--- config.mk ---
export PLATFORM = asap7
export DESIGN_NAME = data_sync_pulse
export DESIGN_NICKNAME = d
export VERILOG_FILES = /design/src/rtl/data_sync_pulse.sv
export SDC_FILE = /design/constraint.sdc
export NUM_CORES = 1
export LEC_CHECK = 0
export ABC_AREA = 1
export BUFFER_PORTS_ARGS = -buffer_cell BUFx2_ASAP7_75t_R
export CAP_MARGIN = 20
export CORE_MARGIN = 1
export CORE_UTILIZATION = 45
export CORNER = TC
export DETAILED_ROUTE_END_ITERATION = 16
export MAX_ROUTING_LAYER = M5
export PLACE_DENSITY = 0.75
export SLEW_MARGIN = 20
export SYNTH_ARGS = -nofsm -noshare
export SYNTH_HDL_FRONTEND = slang
export SYNTH_SLANG_ARGS = --single-unit
--- constraint.sdc ---
# times in ps, capacitances in fF
create_clock -name CLK -period 130 [get_ports CLK]
set_input_delay 13 -clock CLK [delete_from_list [all_inputs] [get_ports CLK]]
set_output_delay 13 -clock CLK [all_outputs]
set_load 1 [all_outputs]
--- src/rtl/data_sync_pulse.sv ---
// data_sync_pulse
//   Carries a source-domain data bus plus its level qualifier into the CLK
//   domain. The qualifier passes through a NUM_STAGES flop synchronizer. On
//   the first cycle the synchronized enable is seen high, the bus is captured
//   into a held register, and a one-cycle ENABLE_PULSE is raised in step
//   with that register update. BUSY reports a registered copy of the ACTIVE
//   state.
//   Optional feature macro: DATA_SYNC_CNT_EN adds an 8-bit wrapping
//   CAPTURE_CNT output that counts captures.
//   The reset is synchronous and active-high. It is expected to come from the
//   destination domain's reset synchronizer.

module data_sync_pulse #(
  parameter int NUM_STAGES = 2,  // must be >= 2
  parameter int BUS_WIDTH  = 8
) (
  input  logic                 CLK,
  input  logic                 RST,
  input  logic [BUS_WIDTH-1:0] UNSYNC_BUS,
  input  logic                 BUS_ENABLE,
  output logic [BUS_WIDTH-1:0] SYNC_BUS,
  output logic                 ENABLE_PULSE,
  output logic                 BUSY
`ifdef DATA_SYNC_CNT_EN
  ,
  output logic [7:0]           CAPTURE_CNT
`endif
);

  typedef enum logic [0:0] {
    ST_IDLE   = 1'b0,
    ST_ACTIVE = 1'b1
  } state_t;

  logic [NUM_STAGES-1:0] sync_q;
  logic [NUM_STAGES-1:0] sync_d;
  logic                  en_sync_s;
  state_t                state_q;
  state_t                state_d;
  logic [BUS_WIDTH-1:0]  sync_bus_q;
  logic [BUS_WIDTH-1:0]  sync_bus_d;
  logic                  enable_pulse_q;
  logic                  enable_pulse_d;
  logic                  busy_q;
  logic                  busy_d;

  // The synchronized enable is the last stage of the chain.
  assign en_sync_s = sync_q[NUM_STAGES-1];

  // Shift the raw source enable into the synchronizer chain.
  always_comb begin
    sync_d = {sync_q[NUM_STAGES-2:0], BUS_ENABLE};
  end

  // Next-state logic. Capture and pulse happen only on the IDLE->ACTIVE edge.
  always_comb begin
    state_d        = state_q;
    sync_bus_d     = sync_bus_q;
    enable_pulse_d = 1'b0;
    busy_d         = (state_q == ST_ACTIVE);
    case (state_q)
      ST_IDLE: begin
        if (en_sync_s) begin
          state_d        = ST_ACTIVE;
          sync_bus_d     = UNSYNC_BUS;
          enable_pulse_d = 1'b1;
        end else begin
          state_d        = ST_IDLE;
        end
      end
      ST_ACTIVE: begin
        if (!en_sync_s) begin
          state_d = ST_IDLE;
        end else begin
          state_d = ST_ACTIVE;
        end
      end
      default: begin
        state_d = ST_IDLE;
      end
    endcase
  end

  // State and output registers. Reset has priority over every event.
  always_ff @(posedge CLK) begin
    if (RST) begin
      sync_q         <= {NUM_STAGES{1'b0}};
      state_q        <= ST_IDLE;
      sync_bus_q     <= {BUS_WIDTH{1'b0}};
      enable_pulse_q <= 1'b0;
      busy_q         <= 1'b0;
    end else begin
      sync_q         <= sync_d;
      state_q        <= state_d;
      sync_bus_q     <= sync_bus_d;
      enable_pulse_q <= enable_pulse_d;
      busy_q         <= busy_d;
    end
  end

  assign SYNC_BUS     = sync_bus_q;
  assign ENABLE_PULSE = enable_pulse_q;
  assign BUSY         = busy_q;

`ifdef DATA_SYNC_CNT_EN
  logic [7:0] capture_cnt_q;
  logic [7:0] capture_cnt_d;

  // Count captures on the same edge that raises ENABLE_PULSE; wraps at 255.
  always_comb begin
    if ((state_q == ST_IDLE) && en_sync_s) begin
      capture_cnt_d = capture_cnt_q + 8'd1;
    end else begin
      capture_cnt_d = capture_cnt_q;
    end
  end

  // Capture counter register.
  always_ff @(posedge CLK) begin
    if (RST) begin
      capture_cnt_q <= 8'd0;
    end else begin
      capture_cnt_q <= capture_cnt_d;
    end
  end

  assign CAPTURE_CNT = capture_cnt_q;
`endif

endmodule

**After elaboration in Yosys (flattened, before gate mapping)**

Cells that the tools add are included.

- Register bits: 13
- Bits of input ports: 11
- Word-level logic and storage cells: 9

- Multiplexer cells: 1
- Bitwise operators: 1
- Reduce and logical (&&, ||, !) cells: 2

Operators by type and width:

| cell | count |
|---|---|
| $reduce_and 2->1 | 1 |
| $reduce_or 2->1 | 1 |
| $mux 1 | 1 |
| $not 1->1 | 1 |

**Logic depth before layout (Yosys ltp)**

Gate-level depths: netlist (run 1).

- Depth in word-level cells: 2
- Mapped depth: 4
- Gate-level depth less buffers: 3

**Least setup slack after synthesis (run 1)**

Ideal clock, no wire load.

- Kind: register to register
- Start: reg sync_q[1]
- End: reg sync_bus_q[0] (netlist: SYNC_BUS[0])
- Library setup time: 21.0 ps
- Data arrival time: 117.0 ps
- Required time: 109.0 ps
- Setup slack: -8.0 ps
- Cell stages (with the launch flop): 5
- Buffers on the path: 1
- Clock period less this slack: 138.0 ps
- Path through: DFFHQNx1 -> BUFx12f -> INVx11 -> NAND3x1 -> AOI21x1

- Word-level cells in the longest chain between the ends: 1

Ends and longest elaborated chain:

| what | RTL line | source |
|---|---|---|
| start, declared | 35 | `logic [NUM_STAGES-1:0] sync_q;` |
| start signal, assigned | 87 | `sync_q <= {NUM_STAGES{1'b0}};` |
| start signal, assigned | 93 | `sync_q <= sync_d;` |
| $reduce_and 2->1 (no source line) | -- |  |
| end signal, assigned | 89 | `sync_bus_q <= {BUS_WIDTH{1'b0}};` |
| end signal, assigned | 95 | `sync_bus_q <= sync_bus_d;` |
| end, declared | 40 | `logic [BUS_WIDTH-1:0] sync_bus_q;` |

Every way passes these cells.
A chain may end at the register's enable or synchronous reset.

**Final worst setup path (run 1)**

- Start: reg state_q (netlist: busy_d)
- End: reg sync_bus_q[1] (netlist: SYNC_BUS[1])

- Word-level cells in the longest chain between the ends: 2

Ends and longest elaborated chain:

| what | RTL line | source |
|---|---|---|
| start, declared | 38 | `state_t state_q;` |
| start signal, assigned | 94 | `state_q <= state_d;` |
| $not 1->1 (no source line) | -- |  |
| $reduce_and 2->1 (no source line) | -- |  |

Every way passes these cells.

==> results of run 1 <==
-- through the flow --
stage / utilization, % / std cells / worst slack (ps) / instance area, µm² / TNS (ps)
finish: 69.5 / 134 / -12.6 / 13.1 / -168
global route: 69.5 / 134 / -18.3 / 13.1 / -270
CTS: 69.5 / 134 / -11.9 / 13.1 / -169
detailed placement: 59.0 / 111 / -16.6 / 11.1 / -126
global placement: 59.0 / 111 / -13.7 / 11.1 / -108
floorplan: - / 58 / -7.96 / 8.81 / -63.7
-- cell type report --
type,instances,area (µm²)
sequential,13,3.79
tap,32,0.933
fill,104,5.76
multi-input combinational,29,3.70
clock buffer,4,0.292
timing repair buffer,43,3.66
inverter,13,0.758
-- synth_stat cells, drive strengths merged --
cell     n
BUF      3
NAND3    8
INV     13
AND2     1
AOI21    8
NOR2     4
OAI21    8
DFFHQN  13
-- logic make-up after synthesis --
logic type	after synthesis	share of synthesized area [%]
AND/OR/NAND/NOR	13	20.9
AO/OA/AOI/OAI	16	21.2
flip-flops	13	43.0
buffers and inverters	16	14.9
-- timing repair --
item                                    4_1_cts  5_1_grt
endpoints found under the setup margin       19       20
gates resized for setup                      12        0
hold buffers                                  9        0
setup buffers                                10        0
pin swaps                                     3        1
hold endpoints to repair                      9        0
-- flip-flops by register name (all words and copies together), names as in the netlist --
| signal | cells |
|---|---|
| sync_q | 2 |
| busy_d | 1 |
| BUSY | 1 |
| SYNC_BUS | 8 |
| ENABLE_PULSE | 1 |
-- layer usage --
metal / track usage (%) / part of all wire [%] / wire length [µm]
M4: 1.31 / 5.7 / 8
M7: - / 0 / 0
M3: 9.49 / 49 / 69
M6: - / 0 / 0
M5: 3.52 / 7.9 / 11
M2: 9.21 / 35 / 49
-- critical path: stages (launching register included) --
cell and delay [ps]:
DFFHQNx1 71, INVx3 29, OAI21x1 15, AOI21x1 13
-- how the worst max path moves through the flow --
| stage | from | endpoint | slack [ps] | depth (start not counted) |
|---|---|---|---|---|
| detailed placement | busy_d | SYNC_BUS[7] | -17 | 3 |
| floorplan | sync_q[1] | SYNC_BUS[0] | -8 | 4 |
| global route | sync_q[1] | SYNC_BUS[3] | -18 | 4 |
| finish | busy_d | SYNC_BUS[1] | -13 | 3 |
| CTS | busy_d | SYNC_BUS[7] | -12 | 3 |
| global placement | busy_d | SYNC_BUS[4] | -14 | 3 |
-- where the power goes --
group | internal, µW | total (µW) | switching (µW)
logic | 20.9 | 40.7 | 19.8
clock network | 31.2 | 69.0 | 37.8
registers | 122 | 124 | 1.69
==> results.md, run 1 <==
* Status: complete, but fails checks
* Failing checks: setup timing
* RePlAce Congestion at 0.482
* Fin crit share at 110%
* Routed vias/inst at 4.63
* Pleak at 0.0134 µW
* Rel. slew slack at 76.4%
* # diodes at 0
* RSZ-0062 raised after global routing: true
* Seq cells post-synth at 13
* Total number of yosys warnings at 1
* Critical path fanouts, max at 8
* Hold EP: sync_q[0]
* Worst r2r path cells at 3
* Area share of the largest cell type after synthesis at 43.0%
* Ratio of cells with drive above 1 in the final layout at 51.0%
* Syn Nets at 69
* Netlist Area Pre-Place at 8.81 µm²
* Fin. max-slew vios at 0
* Seq/Total Area, Yosys at 43.0%
* Worst skew pair latency at 41 ps
* Hold Path Class: in2reg
* Detailed placement HPWL at 105 µm
* Total power at 234 µW
* Die Footprint at 41.3 µm²
* Avg Cell Area, Syn at 0.152 µm²
* Count of cell types in the netlist at 13
* Initial DRC count at 3
* GRT overflow at 0
* Gr usage total at 6.23%
* Die H at 6.42 µm
* Leading area contributor after synthesis: DFFHQNx1
* First-pass DRT Iterations at 2
* Initial Util at 46.6%
* Setup Skew at 3.02 ps
* CTS H-tree lvls at 1
* Final hold violations at 0
* Die width at 6.42 µm
* Drt drc at 0
* Area grow syn2layout at 49.2%
* Commonest non-fill, non-tap cell in the layout: BUFx2
* Worst endpoint data arrival time at 170 ps
* Minimum clock period at 143 ps
* Critical Path Source Type: flip-flop
* CTS tree: done
* R2R setup slack at -13 ps
* Number of vias in the routed layout at 620
* Peak supply drop at 7.30 mV
* Slew at the pin with the worst max-slew slack at 75.6 ps
* Worst Hold Launch: BUS_ENABLE
* Setup CP Type: reg2reg
* Most frequent cells in the layout: BUFx2, BUFx3, DFFHQNx1, INVx1
* Largest net degree at the start of global routing at 13
* Hold Crit Depth at 4
* Final net count at 114
* Vias in the first global route at 664
* Port Buf Inserts at 20
* Final WS setup at -12.6 ps
* Std cell rows at 16
* Setup-failing EPs final at 19
* Pwr Density at 17,800 mW/mm²
* IO Count at 21
* Global-route wire length before repair at 259 µm
* Fmax at 7010 MHz
* Clk sinks at 13
* Root Buffer: BUFx2
* Reg2reg end: SYNC_BUS[1]
* CP endpoint kind: flip-flop
* Worst-path clk slew at 24 ps
* Reg2reg start: busy_d
* Wire per inst at 1.04 µm
* Clock Path Buffers at 2
* Synthesized instance count at 58
* Antenna-violating nets left at 0
* Core Area at 18.9 µm²
* Post-Route WL at 140 µm
* Required time of the critical path at 158 ps
* Cts bufs inserted at 3
* Hold_ws at 2.91 ps
* Max-cap violations at 0
* Synth area leaders: DFFHQNx1, NAND3x1, AOI21x1
Note: power is estimated with default switching activity, not from simulation.
==> run 2: changes to the inputs <==
- CORE_MARGIN: 1 -> default
- CORE_UTILIZATION: 45 -> 47
- CTS_BUF_LIST: default -> BUFx4_ASAP7_75t_R BUFx8_ASAP7_75t_R
- PLACE_DENSITY: 0.75 -> 0.77
==> run 2 against run 1 <==
Net effect: the run still ends with setup timing unresolved; utilization grew 16 points; cell area grew 13%; via count grew 8.2%; clock skew shrank 1.7 ps; register-to-register slack is essentially flat; sequential power is essentially flat; setup slack lost 4.3 ps.
==> results.md, run 2 (synthesis gave the netlist of run 1 again) <==
* Port Buf Inserts at 20
* Std cell rows at 15
* Area grow syn2layout at 67.9%
* Max-cap violations at 0
* Global-route wire length before repair at 299 µm
* Pwr Density at 18,200 mW/mm²
* Worst skew pair latency at 48 ps
* Critical path fanouts, max at 2
* Status: complete, but fails checks
* Setup CP Type: reg2out
* Antenna-violating nets left at 0
* Drt drc at 0
* GR Util M4 at 2.27%
* M3 track demand over resource at 12.0%
* Peak supply drop at 6.02 mV
* Failing checks: setup timing
* Detailed placement HPWL at 111 µm
* Setup Skew at 1.32 ps
* Largest net degree at the start of global routing at 9
* RePlAce Congestion at 0.505
* RSZ-0062 raised after global routing: true
* Final net count at 120
* IO Count at 21
* Worst endpoint data arrival time at 134 ps
* Number of vias in the routed layout at 671
* Minimum clock period at 147 ps
* M2 Resource Use GR at 11.0%
* Fin crit share at 113%
* Clk sinks at 13
* Pleak at 0.0152 µW
* # diodes at 0
* Core Area at 17.3 µm²
* CTS H-tree lvls at 1
* Cts bufs inserted at 3
* Vias in the first global route at 701
* Initial DRC count at 2
* Die H at 6.33 µm
* CTS tree: done
* Hold_ws at 0.841 ps
* Slew at the pin with the worst max-slew slack at 52.7 ps
* First-pass DRT Iterations at 2
* GR peak layer: M3
* Rel. slew slack at 83.5%
* Root Buffer: BUFx4
* Hold Path Class: in2reg
* Post-Route WL at 171 µm
* Initial Util at 51.0%
* GRT overflow at 0
* Worst-path clk slew at 17 ps
* Ratio of cells with drive above 1 in the final layout at 62.0%
* Gr usage total at 7.82%
* Die width at 6.33 µm
* Final hold violations at 0
* Critical Path Source Type: flip-flop
* Setup-failing EPs final at 19
* Commonest non-fill, non-tap cell in the layout: BUFx2
* Required time of the critical path at 117 ps
* Die Footprint at 40.0 µm²
* Fin. max-slew vios at 0
* Fmax at 6810 MHz
* Setup WS pre-CTS at -12.4 ps
* Final WS setup at -16.9 ps
* CP endpoint kind: output port
* Routed vias/inst at 4.86
* Fill count at 65
* Clock Path Buffers at 2
* Wire per inst at 1.24 µm
* Largest register FFs at 8
* Most frequent cells in the layout: BUFx2, BUFx3, DFFHQNx1, INVx1
run 2: through the flow:
step	setup TNS (ps)	std cells	utilization [%]	area, µm²	total power [µW]
after CTS	-235	135	84.1	14.5	268
after global placement	-70.1	110	64.3	11.1	160
final	-245	138	85.6	14.8	269
after floorplan	-63.7	58	-	8.81	149
after global routing	-328	138	85.6	14.8	275
after detailed placement	-90.7	110	64.3	11.1	161
run 2: layout make-up:
type | instances | area (µm²) | area share (%)
clock buffers | 4 | 0.408 | 2.76
well taps | 30 | 0.875 | 5.92
repair buffers | 49 | 4.18 | 28.3
flip-flops and latches | 13 | 3.79 | 25.6
multi-input cells | 29 | 4.75 | 32.1
inverters | 13 | 0.773 | 5.23
run 2: path summary, 6_finish.rpt:
| check | from | to | slack [ps] | cells after the start |
|---|---|---|---|---|
| max | SYNC_BUS[4] | SYNC_BUS[4] | -17 | 2 |
| min | RST | sync_q[1] | 0.8 | 3 |
| max reg2reg | sync_q[1] | SYNC_BUS[2] | -14 | 4 |
| min reg2reg | sync_q[0] | sync_q[1] | 52 | 1 |
run 2: routing by layer:
layer	wire length [µm]	part of all wire, %
M2	59	35
M3	86	50
M4	11	6.4
M5	13	7.6
M6	0	0
M7	0	0
run 2: timing repair:
item,in CTS,in global routing
gates resized for setup,26,0
setup endpoints to repair,19,19
hold buffers,12,0
hold endpoints to repair,11,0
pin swaps,0,2
gates cloned,1,0
setup buffers,8,3
run 2: power breakdown:
group	internal, µW	switching, µW	leakage (µW)
Clock	55.0	38.1	0.000477
Combinational	24.9	25.4	0.0118
Sequential	123	1.89	0.00288
run 2: critical path: stages (launching register included):
cell and delay (ps):
DFFHQNx1 49, INVx1 16, BUFx3 20
==> run 3: changes to the inputs <==
- REMOVE_ABC_BUFFERS: default -> 1
- SKIP_LAST_GASP: default -> 1
==> run 3 against run 2 <==
Net effect: the run still ends with setup timing unresolved; first-iteration DRC count grew to 4.5 times the previous value; largest cell class unchanged; die area is the same; critical path type unchanged; flip-flop and latch count is the same; via count grew 1.8%; highest routed layer unchanged; fmax shrank 1.7%; sequential power is essentially flat; clock skew grew 0.23 ps; hold slack gained 6.5 ps; global-route usage shrank 0.66 points.
==> results.md, run 3 (synthesis gave the netlist of run 1 again) <==
* CTS H-tree lvls at 1
* # diodes at 0
* Switching share of power at 25.0%
* Largest net degree at the start of global routing at 9
* Placed cell areas at 11.0 µm²
* Clock Path Buffers at 2
* RePlAce Congestion at 0.538
* Largest register FFs at 8
* Crit. Startpoint: SYNC_BUS[4]
* IO Count at 21
* Antenna-violating nets left at 0
* Post-Route WL at 201 µm
* Fin Setup TNS at -266 ps
* Clock power frac at 35.1%
* Die width at 6.33 µm
* Reg2reg start: busy_d
* Critical path fanouts, max at 2
* Initial Util at 51.0%
* Post-route design area at 14.8 µm²
* Int Power at 203 µW
* Die H at 6.33 µm
* Number of vias in the routed layout at 683
* Worst skew pair latency at 49 ps
* Critical Path Source Type: flip-flop
* Minimum clock period at 149 ps
* Final net count at 120
* Pleak at 0.0151 µW
* CP endpoint kind: output port
* Peak supply drop at 6.56 mV
* Area grow syn2layout at 67.6%
* Required time of the critical path at 117 ps
* Most frequent cells in the layout: BUFx2, BUFx3, DFFHQNx1, INVx1
* Worst Hold Launch: RST
* Worst endpoint data arrival time at 136 ps
* Routed vias/inst at 4.95
* Fin crit share at 115%
* GRT overflow at 0
* Final hold violations at 0
* Max-cap violations at 0
* Hold Path Class: in2reg
* Fill count at 73
* Fin. max-slew vios at 0
* Setup WS pre-CTS at -10.4 ps
* Core Area at 17.3 µm²
* Commonest non-fill, non-tap cell in the layout: BUFx2
* Status: complete, but fails checks
* CTS tree: done
* Fmax at 6690 MHz
* Setup Skew at 1.55 ps
* Std cell rows at 15
* Wire per inst at 1.46 µm
* NetSw at 67.6 µW
* Root Buffer: BUFx4
* First-pass DRT Iterations at 2
* Util after Layout at 85.4%
* Worst-path clk slew at 18 ps
* Slew at the pin with the worst max-slew slack at 54.0 ps
* Setup-failing EPs final at 19
* Setup CP Type: reg2out
* Global-route wire length before repair at 278 µm
* Rel. slew slack at 83.1%
* Final WS setup at -19.4 ps
* Vias in the first global route at 666
* Gr usage total at 7.16%
* Cts bufs inserted at 3
* RSZ-0062 raised after global routing: true
* Pwr Density at 18,300 mW/mm²
* Combinational fraction of design power at 18.7%
* Drt drc at 0
* Clk sinks at 13
* Port Buf Inserts at 20
* Detailed placement HPWL at 107 µm
* Seq pwr share at 46.2%
* Failing checks: setup timing
* Initial DRC count at 9
* Ratio of cells with drive above 1 in the final layout at 61.1%
* Die Footprint at 40.0 µm²
-- run 3: final cells by class --
cell class | count | area, µm² | share of cell area (%)
Clock buffer | 4 | 0.408 | 2.77
Inverter | 13 | 0.744 | 5.04
Multi-Input combinational cell | 29 | 4.75 | 32.2
Sequential cell | 13 | 3.79 | 25.7
Tap cell | 30 | 0.875 | 5.93
Timing Repair Buffer | 49 | 4.18 | 28.4
-- run 3: worst paths after layout --
kind | end | slack, ps | cells past startpoint
setup / recovery | SYNC_BUS[4] | -19 | 2
hold / removal | SYNC_BUS[4] | 7 | 3
setup reg to reg | SYNC_BUS[0] | -16 | 3
hold reg to reg | sync_q[1] | 51 | 1
-- run 3: metrics by stage --
| step | hold slack (ps) | std cells | power, µW |
|---|---|---|---|
| 2_1_floorplan | 7.71 | 55 | 144 |
| 3_3_place_gp | 33.3 | 109 | 160 |
| 3_5_place_dp | 33.8 | 109 | 160 |
| 4_1_cts | 5.95 | 135 | 265 |
| 5_1_grt | 8.68 | 138 | 276 |
| 6_report | 7.30 | 138 | 270 |
-- run 3: critical path, stage by stage (launching register included) --
cell      delay (ps)
DFFHQNx1          51
INVx1             16
BUFx3             20
-- run 3: routing by layer --
| metal | wire length [µm] | global-route usage (%) |
|---|---|---|
| M7 | 0 | - |
| M3 | 104 | 11.4 |
| M6 | 0 | - |
| M4 | 14 | 2.37 |
| M5 | 6 | 2.74 |
| M2 | 75 | 10.3 |
-- run 3: what timing repair did --
action	CTS	global route
hold buffers	12	0
endpoints found under the hold margin	11	0
gates cloned	1	0
resized for setup	16	7
setup buffers	9	3
endpoints found under the setup margin	19	19
pin swaps	1	0
-- run 3: power by group through the flow --
stage / combinational [µW] / sequential (µW) / clock [µW]
6_report: 50.6 / 125 / 94.9
5_1_grt: 52.6 / 125 / 98.5
4_1_cts: 45.2 / 125 / 95.0
3_5_place_dp: 31.3 / 129 / 0
3_3_place_gp: 30.9 / 129 / 0
2_1_floorplan: 12.2 / 132 / 0
